## src/rtl/regfile_pkg.sv

```systemverilog
// Shared constants for the scoreboarded register file: default geometry,
// read-port limit and sticky error bit positions.
package regfile_pkg;

   localparam int unsigned DEF_WORD_WIDTH  = 16;
   localparam int unsigned DEF_IDX_WIDTH   = 4;
   localparam int unsigned DEF_NUM_RD      = 2;
   localparam int unsigned MAX_NUM_RD      = 4;

   localparam int unsigned ERR_W           = 2;
   localparam int unsigned ERR_WR_REG0     = 0;
   localparam int unsigned ERR_WR_NOT_PEND = 1;

endpackage

```

## src/rtl/regfile_rdport.sv

```systemverilog
// One read port: index-to-data mux with optional same-cycle writeback
// forwarding and the matching scoreboard busy flag.
module regfile_rdport
   import regfile_pkg::*;
#(
   parameter  int unsigned WORD_WIDTH = DEF_WORD_WIDTH,
   parameter  int unsigned IDX_WIDTH  = DEF_IDX_WIDTH,
   parameter  int unsigned BYPASS     = 1,
   localparam int unsigned NUM_REGS   = 32'(1) << IDX_WIDTH
) (
   input  logic                                i_en,
   input  logic [NUM_REGS-1:0][WORD_WIDTH-1:0] i_regs,
   input  logic [NUM_REGS-1:0]                 i_pending,
   input  logic                                i_write,
   input  logic [IDX_WIDTH-1:0]                i_dst_idx,
   input  logic [WORD_WIDTH-1:0]               i_dst,
   input  logic [IDX_WIDTH-1:0]                i_src_idx,
   output logic [WORD_WIDTH-1:0]               o_data_c,
   output logic                                o_busy_c
);

   logic w_hit;

   // Reg0 is never forwarded so it keeps reading as zero.
   assign w_hit = (BYPASS != 0) && i_write && (i_dst_idx == i_src_idx) &&
                  (i_src_idx != '0);

   always_comb begin
      o_data_c = '0;
      o_busy_c = 1'b0;
      if (i_en) begin
         o_data_c = w_hit ? i_dst : i_regs[i_src_idx];
         o_busy_c = !w_hit && i_pending[i_src_idx];
      end
   end

endmodule

```

## src/rtl/regfile_sb.sv

```systemverilog
// Register file with per-register pending scoreboard, NUM_RD combinational
// read ports, optional writeback forwarding and sticky error flags.
module regfile_sb
   import regfile_pkg::*;
#(
   parameter  int unsigned WORD_WIDTH = DEF_WORD_WIDTH,
   parameter  int unsigned IDX_WIDTH  = DEF_IDX_WIDTH,
   parameter  int unsigned NUM_RD     = DEF_NUM_RD,
   parameter  int unsigned BYPASS     = 1,
   localparam int unsigned NUM_REGS   = 32'(1) << IDX_WIDTH
) (
   input  logic                         clock,
   input  logic                         reset_n,
   input  logic                         in_write,
   input  logic [IDX_WIDTH-1:0]         in_dst_idx,
   input  logic [WORD_WIDTH-1:0]        in_dst,
   input  logic                         in_issue,
   input  logic [IDX_WIDTH-1:0]         in_issue_idx,
   input  logic [NUM_RD*IDX_WIDTH-1:0]  in_src_idx,
   output logic [NUM_RD*WORD_WIDTH-1:0] out_src,
   output logic [NUM_RD-1:0]            out_busy,
   output logic [ERR_W-1:0]             out_err,
   output logic [NUM_REGS-1:0]          out_pending
);

   logic [NUM_REGS-1:0][WORD_WIDTH-1:0] r_regs;
   logic [NUM_REGS-1:0]                 r_pending;
   logic [NUM_REGS-1:0]                 w_pending_nxt;
   logic [ERR_W-1:0]                    r_err;
   logic [ERR_W-1:0]                    w_err_set;
   logic                                w_wr_valid;
   logic                                w_iss_valid;

   assign w_wr_valid  = in_write && (in_dst_idx != '0);
   assign w_iss_valid = in_issue && (in_issue_idx != '0);

   // Issue is applied after writeback so a same-index issue keeps the bit set.
   always_comb begin
      w_pending_nxt = r_pending;
      if (w_wr_valid)  w_pending_nxt[in_dst_idx]   = 1'b0;
      if (w_iss_valid) w_pending_nxt[in_issue_idx] = 1'b1;
      w_err_set                  = '0;
      w_err_set[ERR_WR_REG0]     = in_write && (in_dst_idx == '0);
      w_err_set[ERR_WR_NOT_PEND] = w_wr_valid && !r_pending[in_dst_idx];
   end

   always_ff @(posedge clock or negedge reset_n) begin
      if (!reset_n) begin
         r_regs    <= '0;
         r_pending <= '0;
         r_err     <= '0;
      end else begin
         if (w_wr_valid) r_regs[in_dst_idx] <= in_dst;
         r_pending <= w_pending_nxt;
         r_err     <= r_err | w_err_set;
      end
   end

   assign out_pending = r_pending;
   assign out_err     = r_err;

   // Read ports are gated by reset_n so a forwarded write cannot leak out in reset.
   for (genvar k = 0; k < NUM_RD; k++) begin : g_rd
      regfile_rdport #(
         .WORD_WIDTH (WORD_WIDTH),
         .IDX_WIDTH  (IDX_WIDTH),
         .BYPASS     (BYPASS)
      ) u_rdport (
         .i_en      (reset_n),
         .i_regs    (r_regs),
         .i_pending (r_pending),
         .i_write   (in_write),
         .i_dst_idx (in_dst_idx),
         .i_dst     (in_dst),
         .i_src_idx (in_src_idx[k*IDX_WIDTH +: IDX_WIDTH]),
         .o_data_c  (out_src[k*WORD_WIDTH +: WORD_WIDTH]),
         .o_busy_c  (out_busy[k])
      );
   end

endmodule

```

## config.mk

```make
export PLATFORM = asap7
export DESIGN_NAME = regfile_sb
export DESIGN_NICKNAME = d
export VERILOG_FILES = /design/src/rtl/regfile_pkg.sv /design/src/rtl/regfile_rdport.sv /design/src/rtl/regfile_sb.sv
export SDC_FILE = /design/constraint.sdc
export NUM_CORES = 1
export LEC_CHECK = 0
export BUFFER_PORTS_ARGS = -buffer_cell BUFx2_ASAP7_75t_R
export CAP_MARGIN = 20
export CORE_MARGIN = 1.5
export CORE_UTILIZATION = 35
export CORNER = TC
export CTS_CLUSTER_DIAMETER = 25
export DETAILED_ROUTE_END_ITERATION = 10
export PLACE_DENSITY_LB_ADDON = 0.15
export SLEW_MARGIN = 20
export SYNTH_ARGS = -nofsm -noshare
export SYNTH_HDL_FRONTEND = slang
export SYNTH_SLANG_ARGS = --single-unit
```

## constraint.sdc

```tcl
# times in ps, capacitances in fF
create_clock -name clock -period 250 [get_ports clock]
set_input_delay 12.5 -clock clock [delete_from_list [all_inputs] [get_ports clock]]
set_output_delay 12.5 -clock clock [all_outputs]
set_load 2 [all_outputs]
```

==> summary.md, run 1 <==
| Metric | Value |
|---|---|
| Status | `finished with violations` |
| Failing checks | `setup timing` |
| Drt via density | `7.72` |
| Synthesized area | `~250 um2` |
| Crit path time final | `roughly 360 ps` |
| CP Launch Type | `flip-flop` |
| Crit path from | `r_regs[177]` |
| M2 Use GR | `about a quarter` |
| Netlist cell types | `32` |
| H-Tree Depth | `1` |
| Leakage power | `223 nW` |
| CP dominant cell by count | `OA211x2` |
| CP Cell Sequence | `NAND2x1 > OA211x2 > OA33x2 > OA211x2 > OA21x2 > BUFx6f` |
| CTS Buf Count | `18` |
| Worst Path Arrival | `344 ps` |
| Placed Area | `288 um2` |
| Top delay family on crit path | `compound AO/OA/AOI/OAI gates` |
| Setup Skew | `5.25 ps` |
| Busiest grt layer | `M2` |
| RSZ-0062 raised after global routing | `true` |
| IO Count | `about 90` |
| CTS tree | `built` |
| M3 usage | `22.0%` |
| Global-route wire length before repair | `between 10000 and 15000 um` |
| Worst min-delay path category | `primary input to flip-flop` |
| Initial Util | `35.4%` |
| Total die area | `882 um2` |
| Fraction of layout cells with a size suffix above 1 | `36.4%` |
| DRC | `0` |
| Fmax | `2810 MHz` |
| Number of global-route vias before repair | `18.1k` |
| GRT Overall Usage | `about a tenth` |
| Largest area contributor in the netlist | `DFFASRHQNx1` |
| Cell Pwr Density | `14700 nW/um2` |
| Largest net degree at the start of global routing | `47` |
| Worst skew pair latency | `91 ps` |
| Detailed Place HPWL | `between 5000 and 6000 um` |
| Reg-to-reg critical path endpoint | `out_err[1]` |
| Hold slack | `3.87 ps` |
| Final slew viol count | `0` |
| Dominant synthesized flop cell | `DFFASRHQNx1` |
| Critical path endpoint category | `primary output` |
| Inserted Diodes | `0` |
| Via count | `roughly 21k` |
| Grt ovf | `0` |
| M4 usage | `just over 2%` |
| Iteration-0 DRC Markers | `about 600` |
| Finished Cell Area | `308 um2` |
| Reg2Reg Setup Slack | `-5 ps` |
| Final setup viols | `35` |
| Number of max-cap violations | `0` |
| Clock Path Buffers | `3` |
| Total Nets Final | `2548` |
| Worst path depth | `6` |
| Setup crit end | `out_src[17]` |
| Die Y | `a little under 30 um` |
| Slew margin rel. | `60.9%` |
| Register area share after synthesis | `39.0%` |
| Cells on worst reg2reg path | `7` |
| Antenna Nets Post-Route | `0` |
| Slowest stage delay, CP | `68 ps` |
| Post-Syn Area per Cell | `roughly 0.13 um2` |
| Cells after Synth | `1929` |
| Ys Warns | `1` |
| First-pass DRT Iterations | `4` |
| Yosys top cell area share | `between 30% and 40%` |
| Post-Route WL | `8130 um` |
| Final Cycle Share | `142%` |
| Clock Root Buffer | `BUFx8` |
| I/O Buffers | `86` |
| RePlAce Congestion | `slightly above 0.6` |
| Core ar. | `706 um2` |
| Area delta synth->final | `23.3%` |
| RR Startpoint | `out_pending[11]` |
| Worst-path clk slew | `16 ps` |
| Top post-synthesis cells by area | `DFFASRHQNx1 (39%), OA211x2 (11%), AO21x1 (9.7%), NAND2x1 (8.7%), NOR2x1 (7.1%)` |
| WS Path Type | `flip-flop to primary output` |
| Tightest Pin Transition | `125 ps` |
| Final Hold Fails | `0` |
| Synth Register Bits | `roughly 260` |
| Die X-Extent | `slightly below 30 um` |
| Critical Path RT | `238 ps` |
| Hold-critical path depth | `5` |
| Critical path buffer and inverter count | `1` |
| Max FO, Critical Path | `3` |
| Final setup margin | `-106 ps` |
| Standard-cell rows | `98` |
| Wire per inst | `2.94 um` |
| CTS sink cnt | `257` |
| Ys async rst share | `100%` |
| Peak VDD IR | `8.07 mV` |
| Slowest CP cell | `DFFASRHQNx1` |
## how the worst min path moves through the flow
stage / start / end / slack, ps
after detailed placement: reset_n / r_regs[25] / 15
after floorplan: reset_n / out_err[0] / -9
after CTS: in_dst[6] / r_regs[214] / 0.1
after global placement: reset_n / r_regs[25] / 14
after global routing: in_dst[4] / r_regs[212] / 1
final: in_dst[4] / r_regs[212] / 4
## tightest hold or removal path, cell delays in order
cell    delay (ps)
BUFx2           15
BUFx2           18
BUFx2           25
AND3x1          19
AO21x1          17
## synthesized netlist by cell type, types with 9 or more instances
cell         number
AO21x1          276
DFFASRHQNx1     257
NAND2x1         247
OA211x2         239
NOR2x1          203
INVx1           193
BUFx2           126
OA21x2           80
AND3x1           75
OR3x1            56
BUFx3            36
OA33x2           21
AND2x2           19
AO221x1          16
OA31x2           16
OAI22x1          10
OR4x1            10
BUFx6f            9
## state kept, by name, summed over array words and instances, names as in the netlist
signal	flops
out_pending	15
r_regs	240
out_err	2
## power breakdown
group | internal (mW) | switching, mW | total [mW]
registers | 1.46 | 0.238 | 1.69
clock network | 0.550 | 0.473 | 1.02
logic | 1.02 | 0.783 | 1.81
## per-layer routing
metal | vias up | wire length [um]
M7 | - | 8
M4 | 146 | 796
M2 | 12300 | 3200
M5 | 4 | 139
M1 | 7529 | -
M3 | 1398 | 3980
M6 | 2 | 0
## cells in the final DEF (no fill, tap or decap), drive strengths merged
cell type    n
AND2        21
AND3        75
AND4         1
AO21       276
AO221       16
AO31         6
AO32         5
AOI221       1
BUF        513
DFFASRHQN  257
INV        199
NAND2      249
NOR2       203
OA21        80
OA211      239
OA31        16
OA33        21
OAI21        2
OAI22       10
OR2          1
OR3         56
OR4         10
TIEHI      257
TIELO        1
XNOR2        7
## area by class of cell
type | count | area [um2]
fillers | 3672 | 398
multi-input cells | 1295 | 128
flip-flops and latches | 257 | 97.4
repair buffers | 488 | 48.0
tie cells | 258 | 11.3
inverters | 194 | 8.60
well taps | 246 | 7.17
clock buffers | 25 | 6.49
clock inverters | 5 | 0.408
## through the flow
stage / TNS, ps / power [mW] / cells / setup WS, ps / utilization (%)
2_1_floorplan: 0 / 2.88 / 2185 / 1.89 / -
3_3_place_gp: -893 / 3.36 / 2614 / -35.6 / 40.8
3_5_place_dp: -951 / 3.37 / 2614 / -36.5 / 40.8
4_1_cts: -3219 / 4.49 / 2752 / -111 / 43.4
5_1_grt: -3422 / 4.66 / 2768 / -115 / 43.6
6_report: -3065 / 4.52 / 2768 / -106 / 43.6
## logic make-up (layout without fill, tap and decap cells)
logic type	after synthesis	in the layout	synth area share, %
AOI/OAI and AO/OA	672	672	29.2
xor gates and xnor gates	7	7	0.450
buffers and inverters	375	712	9.51
DFF	257	257	39.0
other	2	258	0.0350
and+or+nand+nor	616	616	21.7
## timing repair
action	CTS	global route
setup endpoints to repair	35	39
hold endpoints to repair	422	0
gates resized for setup	73	16
setup buffers	27	18
hold buffers	82	0
pin swaps	98	47
Note: power is estimated with default switching activity, not from simulation.
==> run 2, diff against run 1 <==
CAP_MARGIN = 10   (was 20)
SYNTH_HIERARCHICAL = 1   (was default)
SYNTH_MINIMUM_KEEP_SIZE = 0   (was default)
==> run 2 against run 1 <==
Effect of this change: the flow finishes with violations (hold timing, setup timing); routed wire length rose by 1.7%; critical path depth is 1 higher; power up 0.46%; critical path type unchanged; synthesized area increased by 7.7%; sequential power decreased by 4%; final cell count increased by 10%; fmax down 0.51%; synthesized cell count rose by 13%.
==> summary.md, run 2 <==
| Metric | Value |
|---|---|
| Status | `finished with violations` |
| Failing checks | `hold timing, setup timing` |
| Fmax | `2790 MHz` |
| Most frequent cells in the layout | `INVx1 (364), AO21x1 (265), DFFASRHQNx1 (257), TIEHIx1 (257), OA211x2 (222)` |
| CTS sink cnt | `between 200 and 300` |
| Largest area contributor in the netlist | `DFFASRHQNx1` |
| Dominant synthesized flop cell | `DFFASRHQNx1` |
| Register with the most flip-flops | `r_regs` |
| Die X-Extent | `between 30 and 40 um` |
| Netlist cell types | `37` |
| Combinational power share | `42.3%` |
| Number of max-cap violations | `0` |
| Standard-cell rows | `102` |
| Critical path buffer and inverter count | `2` |
| Yosys top cell area share | `between 30 and 40%` |
| Clock Path Buffers | `3` |
| Final setup margin | `-108 ps` |
| GRT Overall Usage | `10.4%` |
| M4 wire length | `719 um` |
| Worst Path Arrival | `345 ps` |
| IO Count | `about 90` |
| Cell Pwr Density | `between 10000 and 15000 nW/um2` |
| Top-count cell post-synth | `INVx1` |
| Switching power | `1.59 mW` |
| Clock share of power | `a little over a fifth` |
| Max FFs per register | `240` |
| CTS tree | `built` |
| Ys Warns | `34` |
| Leakage power | `243 nW` |
| Setup Skew | `2.64 ps` |
| Cells after Synth | `2186` |
| Clock Root Buffer | `BUFx8` |
| Detailed Place HPWL | `5800 um` |
| DRC | `0` |
| Slowest CP cell | `DFFASRHQNx1` |
| CTS Buf Count | `17` |
| Drt via density | `between 7 and 8` |
| Synth cell count leaders | `INVx1 (416), AO21x1 (265), DFFASRHQNx1 (257), OA211x2 (222), NOR2x1 (197)` |
| Slew margin rel. | `48.8%` |
| Worst min-delay path category | `primary input to asynchronous set/reset pin` |
| Top delay family on crit path | `compound AO/OA/AOI/OAI gates` |
| Iteration-0 DRC Markers | `585` |
| Synth Register Bits | `257` |
| Setup TNS | `-3317 ps` |
| CP Cell Sequence | `INVx2 > NAND2x1 > OA211x2 > OA33x2 > OA211x2 > NOR2x2 > BUFx6f` |
| Most common cell after layout, fill and taps aside | `INVx1` |
| Int Pwr | `2.95 mW` |
| Wire per inst | `about 2.7 um` |
| RSZ-0062 raised after global routing | `true` |
| CP dominant cell by count | `OA211x2` |
| Initial Util | `35.3%` |
| Area delta synth->final | `21.4%` |
| Final Hold Fails | `3` |
| Core ar. | `761 um2` |
| Synthesized area | `between 200 and 300 um2` |
| Slowest stage delay, CP | `66 ps` |
| Final setup viols | `34` |
| Largest net degree at the start of global routing | `66` |
| Fill cell count | `roughly 4k` |
| Max FO, Critical Path | `2` |
| Total Nets Final | `2824` |
| RePlAce Congestion | `0.585` |
| Worst skew pair latency | `between 80 and 90 ps` |
| Number of global-route vias before repair | `19.2k` |
| Grt ovf | `0` |
| I/O Buffers | `86` |
| Switching part of the total | `35.1%` |
| Crit path time final | `between 300 and 400 ps` |
| Register area share after synthesis | `a little over a third` |
| Placed Area | `310 um2` |
| Worst-path clk slew | `about 19 ps` |
| Final slew viol count | `0` |
| Fraction of layout cells with a size suffix above 1 | `38.3%` |
| Final Cycle Share | `143%` |
| Die Y | `30.7 um` |
| CP Launch Type | `flip-flop` |
| Sequential share of power | `35.9%` |
| Finished Cell Area | `326 um2` |
| First-pass DRT Iterations | `4` |
| Ys async rst share | `100%` |
| Critical Path RT | `238 ps` |
| Critical path endpoint category | `primary output` |
| Total die area | `943 um2` |
| Global-route wire length before repair | `12000 um` |
| Inserted Diodes | `0` |
| Peak VDD IR | `4.90 mV` |
| Antenna Nets Post-Route | `0` |
| Tightest Pin Transition | `164 ps` |
| Post-Syn Area per Cell | `0.123 um2` |
| Hold slack | `-3.40 ps` |
| WS Path Type | `flip-flop to primary output` |
| H-Tree Depth | `1` |
| Via count | `22.2k` |
| Top post-synthesis cells by area | `DFFASRHQNx1 (36%), OA211x2 (9.6%), AO21x1 (8.6%), INVx1 (6.8%), NOR2x1 (6.4%)` |
| Post-Route WL | `8270 um` |
| Wl on M2 | `3210 um` |
| Routed wl M3 | `~4200 um` |
[run 2: changes by cell type in the layout (fill, tap and decap cells not counted), sizes merged, moves of 22 or more]
cell	before	now
AOI211	0	28
INV	199	430
NAND2	249	162
BUF	513	486
NOR2	203	225
AND3	75	13
OAI21	2	43
OR2	1	41
OR3	56	7
OA21	80	13
AND2	21	153
AOI21	0	58
TIELO	1	35
[run 2: layer usage]
| layer | vias up | GRT usage, % | part of all wire, % |
|---|---|---|---|
| M6 | 0 | 0 | 0 |
| M3 | 1297 | 22.4 | 51 |
| M1 | 8052 | - | - |
| M4 | 108 | 2.09 | 8.7 |
| M2 | 12700 | 24.5 | 39 |
| M5 | 0 | 1.34 | 1.9 |
| M7 | - | 0 | 0 |
[run 2: path summary, 6_finish.rpt]
kind / cells after the start / start / to / slack (ps)
setup / recovery: 7 / r_regs[86] / out_src[22] / -108
hold / removal: 3 / reset_n / r_regs[53] / -3
setup reg to reg: 6 / out_pending[13] / out_err[1] / 34
hold reg to reg: 1 / out_pending[8] / out_pending[8] / 58
max in group asynchronous: 5 / reset_n / r_regs[154] / 94
min in group clock: 4 / in_dst[11] / r_regs[59] / 5
[run 2: area by class of cell]
type | count | area [um2] | area share, %
Timing Repair Buffer | 464 | 46.3 | 14.2
Tap cell | 256 | 7.46 | 2.29
Inverter | 422 | 19.4 | 5.94
Sequential cell | 257 | 97.4 | 29.8
Tie cell | 292 | 12.8 | 3.91
Clock buffer | 22 | 5.88 | 1.80
Multi-Input combinational cell | 1334 | 136 | 41.8
Clock inverter | 8 | 0.700 | 0.214
[run 2: timing repair]
action / 4_1_cts / 5_1_grt
pin swaps: 49 / 36
hold buffers: 82 / 1
resized for setup: 103 / 16
setup buffers: 5 / 8
hold endpoints to repair: 384 / 1
setup endpoints to repair: 34 / 37
[run 2: worst reg2reg max path: stages, from the launching register on]
cell and delay [ps]:
DFFASRHQNx1 68, INVx2 18, BUFx3 23, OA211x2 31
OA21x2 25, OAI21x1 14, AO21x1 21
[run 2: kinds of logic (layout without fill, tap and decap cells)]
| family | Yosys count | count (layout) | synth area share (%) |
|---|---|---|---|
| AO/OA/AOI/OAI | 719 | 719 | 29.6 |
| AND/OR/NAND/NOR | 609 | 609 | 20.8 |
| buffers and inverters | 593 | 916 | 12.9 |
| flip-flops | 257 | 257 | 36.3 |
| XOR/XNOR | 6 | 6 | 0.358 |
| other | 2 | 292 | 0.0326 |
[run 2: metrics by stage]
step	total power [mW]	utilization [%]	hold slack [ps]	std cells	setup slack (ps)
floorplan	2.99	-	-8.66	2476	2.74
global placement	3.46	40.7	16.0	2930	-26.8
detailed placement	3.47	40.7	16.6	2930	-27.3
CTS	4.54	42.7	0.0553	3047	-114
global route	4.70	42.9	1.96	3055	-119
finish	4.54	42.9	-3.40	3055	-108
[run 2: power by group through the flow]
stage                     clock network (mW)  logic (mW)  registers, mW
final                                  0.990        1.92           1.63
after global routing                    1.04        2.02           1.65
after CTS                               1.00        1.91           1.63
after detailed placement                   0        1.83           1.64
after global placement                     0        1.82           1.64
after floorplan                            0        1.35           1.64
==> run 3, diff against run 2 <==
CORE_ASPECT_RATIO = 1.75   (was default)
==> run 3 against run 2 <==
Effect of this change: the run ends with setup timing unresolved; hold slack better by 9.1 ps; combinational power about the same; global-route usage rose by 0.21 points; clock power is essentially flat.
==> summary.md, run 3 (synthesis gave the netlist of run 2 again) <==
| Metric | Value |
|---|---|
| Worst min-delay path category | `primary input to flip-flop` |
| I/O Buffers | `86` |
| Core ar. | `762 um2` |
| Tightest Pin Transition | `between 150 and 200 ps` |
| Die Y | `just under 40 um` |
| CTS sink cnt | `~260` |
| Worst-path clk slew | `roughly 21 ps` |
| Hold slack | `5.66 ps` |
| Clock share of power | `22.0%` |
| Register with the most flip-flops | `r_regs` |
| Fin cells | `3056` |
| Drt via density | `7.13` |
| Post-Route WL | `8630 um` |
| Largest net degree at the start of global routing | `53` |
| CP Launch Type | `flip-flop` |
| M4 usage | `1.51%` |
| Critical Path RT | `238 ps` |
| Setup Skew | `between 1.5 and 2 ps` |
| CTS tree | `built` |
| Grt ovf | `0` |
| First-pass DRT Iterations | `4` |
| H-Tree Depth | `1` |
| Clock Path Buffers | `3` |
| Final slew viol count | `0` |
| Detailed Place HPWL | `just over 6000 um` |
| Crit path time final | `356 ps` |
| Inserted Diodes | `0` |
| Final setup margin | `-106 ps` |
| Cell Pwr Density | `14000 nW/um2` |
| RSZ-0062 raised after global routing | `true` |
| Cell Count Post-Placement | `2932` |
| Most frequent cells in the layout | `INVx1 (370), AO21x1 (265), DFFASRHQNx1 (257), TIEHIx1 (257), OA211x2 (222)` |
| WS Path Type | `flip-flop to primary output` |
| CTS Buf Count | `16` |
| Via count | `21.8k` |
| Peak VDD IR | `7.98 mV` |
| Total die area | `~950 um2` |
| Total power | `4.56 mW` |
| Switching power | `1.60 mW` |
| Critical path endpoint category | `primary output` |
| M3 usage | `25.0%` |
| Sequential share of power | `35.7%` |
| Reg2Reg Setup Slack | `between 30 and 40 ps` |
| Max FO, Critical Path | `3` |
| Antenna Nets Post-Route | `0` |
| Leakage power | `roughly 240 nW` |
| Int Pwr | `approximately 3 mW` |
| Worst Path Arrival | `about 340 ps` |
| Setup TNS | `-3168 ps` |
| Fraction of layout cells with a size suffix above 1 | `a little under two fifths` |
| Busiest grt layer | `M3` |
| RePlAce Congestion | `0.579` |
| Initial Util | `between 30% and 40%` |
| Worst skew pair latency | `87 ps` |
| Area delta synth->final | `21.3%` |
| Global-route wire length before repair | `12400 um` |
| DRC | `0` |
| GRT Overall Usage | `10.6%` |
| Final setup viols | `34` |
| Die X-Extent | `23.9 um` |
| Number of global-route vias before repair | `19.3k` |
| Final Hold Fails | `0` |
| Standard-cell rows | `135` |
| Max FFs per register | `240` |
| Fmax | `2810 MHz` |
| Clock Root Buffer | `BUFx8` |
| Most common cell after layout, fill and taps aside | `INVx1` |
| Failing checks | `setup timing` |
| Switching part of the total | `about a third` |
| Slew margin rel. | `44.8%` |
| Finished Cell Area | `326 um2` |
| Iteration-0 DRC Markers | `523` |
| Combinational power share | `42.3%` |
| Status | `finished with violations` |
| Final Cycle Share | `142%` |
| Number of max-cap violations | `0` |
| Total Nets Final | `2813` |
| Wire per inst | `2.82 um` |
| IO Count | `88` |
| Placed Area | `309 um2` |
| M2 Use GR | `22.2%` |
-- run 3: cell type report --
class | count | area (um2)
Clock buffer | 22 | 5.98
Clock inverter | 5 | 0.860
Fill cell | 3944 | 436
Inverter | 422 | 19.3
Multi-Input combinational cell | 1334 | 136
Sequential cell | 257 | 97.4
Tap cell | 270 | 7.87
Tie cell | 292 | 12.8
Timing Repair Buffer | 454 | 45.2
-- run 3: metal layers --
metal  part of all wire, %  wire [um]
M2                      35       3010
M3                      55       4770
M4                     7.0        600
M5                     2.9        246
M6                   0.023          2
M7                       0          0
-- run 3: path summary, 6_finish.rpt --
path / start / endpoint / depth (start not counted)
max: out_pending[2] / out_busy[1] / 7
min: in_dst[7] / r_regs[231] / 3
max reg2reg: out_pending[12] / out_err[1] / 6
min reg2reg: out_pending[12] / out_pending[12] / 1
max in group asynchronous: reset_n / r_regs[173] / 5
min in group asynchronous: reset_n / out_err[0] / 3
-- run 3: what timing repair did --
action | in CTS | in global routing
pin swaps | 35 | 30
hold buffers | 79 | 0
setup buffers | 8 | 10
gates resized for setup | 99 | 11
setup endpoints to repair | 35 | 34
hold endpoints to repair | 387 | 0
-- run 3: stage by stage --
step,utilization (%),setup WS [ps]
2_1_floorplan,-,2.74
3_3_place_gp,40.5,-27.2
3_5_place_dp,40.5,-27.2
4_1_cts,42.6,-110
5_1_grt,42.8,-118
6_report,42.8,-106
-- run 3: worst max-delay path: stages (launching register included) --
cell and delay [ps]:
DFFASRHQNx1 65, INVx2 15, OR2x2 24, OA211x2 34
AO21x1 23, OA211x2 32, OA211x2 38, BUFx6f 22
-- run 3: power groups by stage --
stage               Sequential [mW]  Clock, mW  Combinational, mW
floorplan                      1.64          0               1.35
global placement               1.64          0               1.81
detailed placement             1.64          0               1.82
CTS                            1.63       1.02               1.91
global route                   1.65       1.05               2.02
finish                         1.63       1.00               1.93
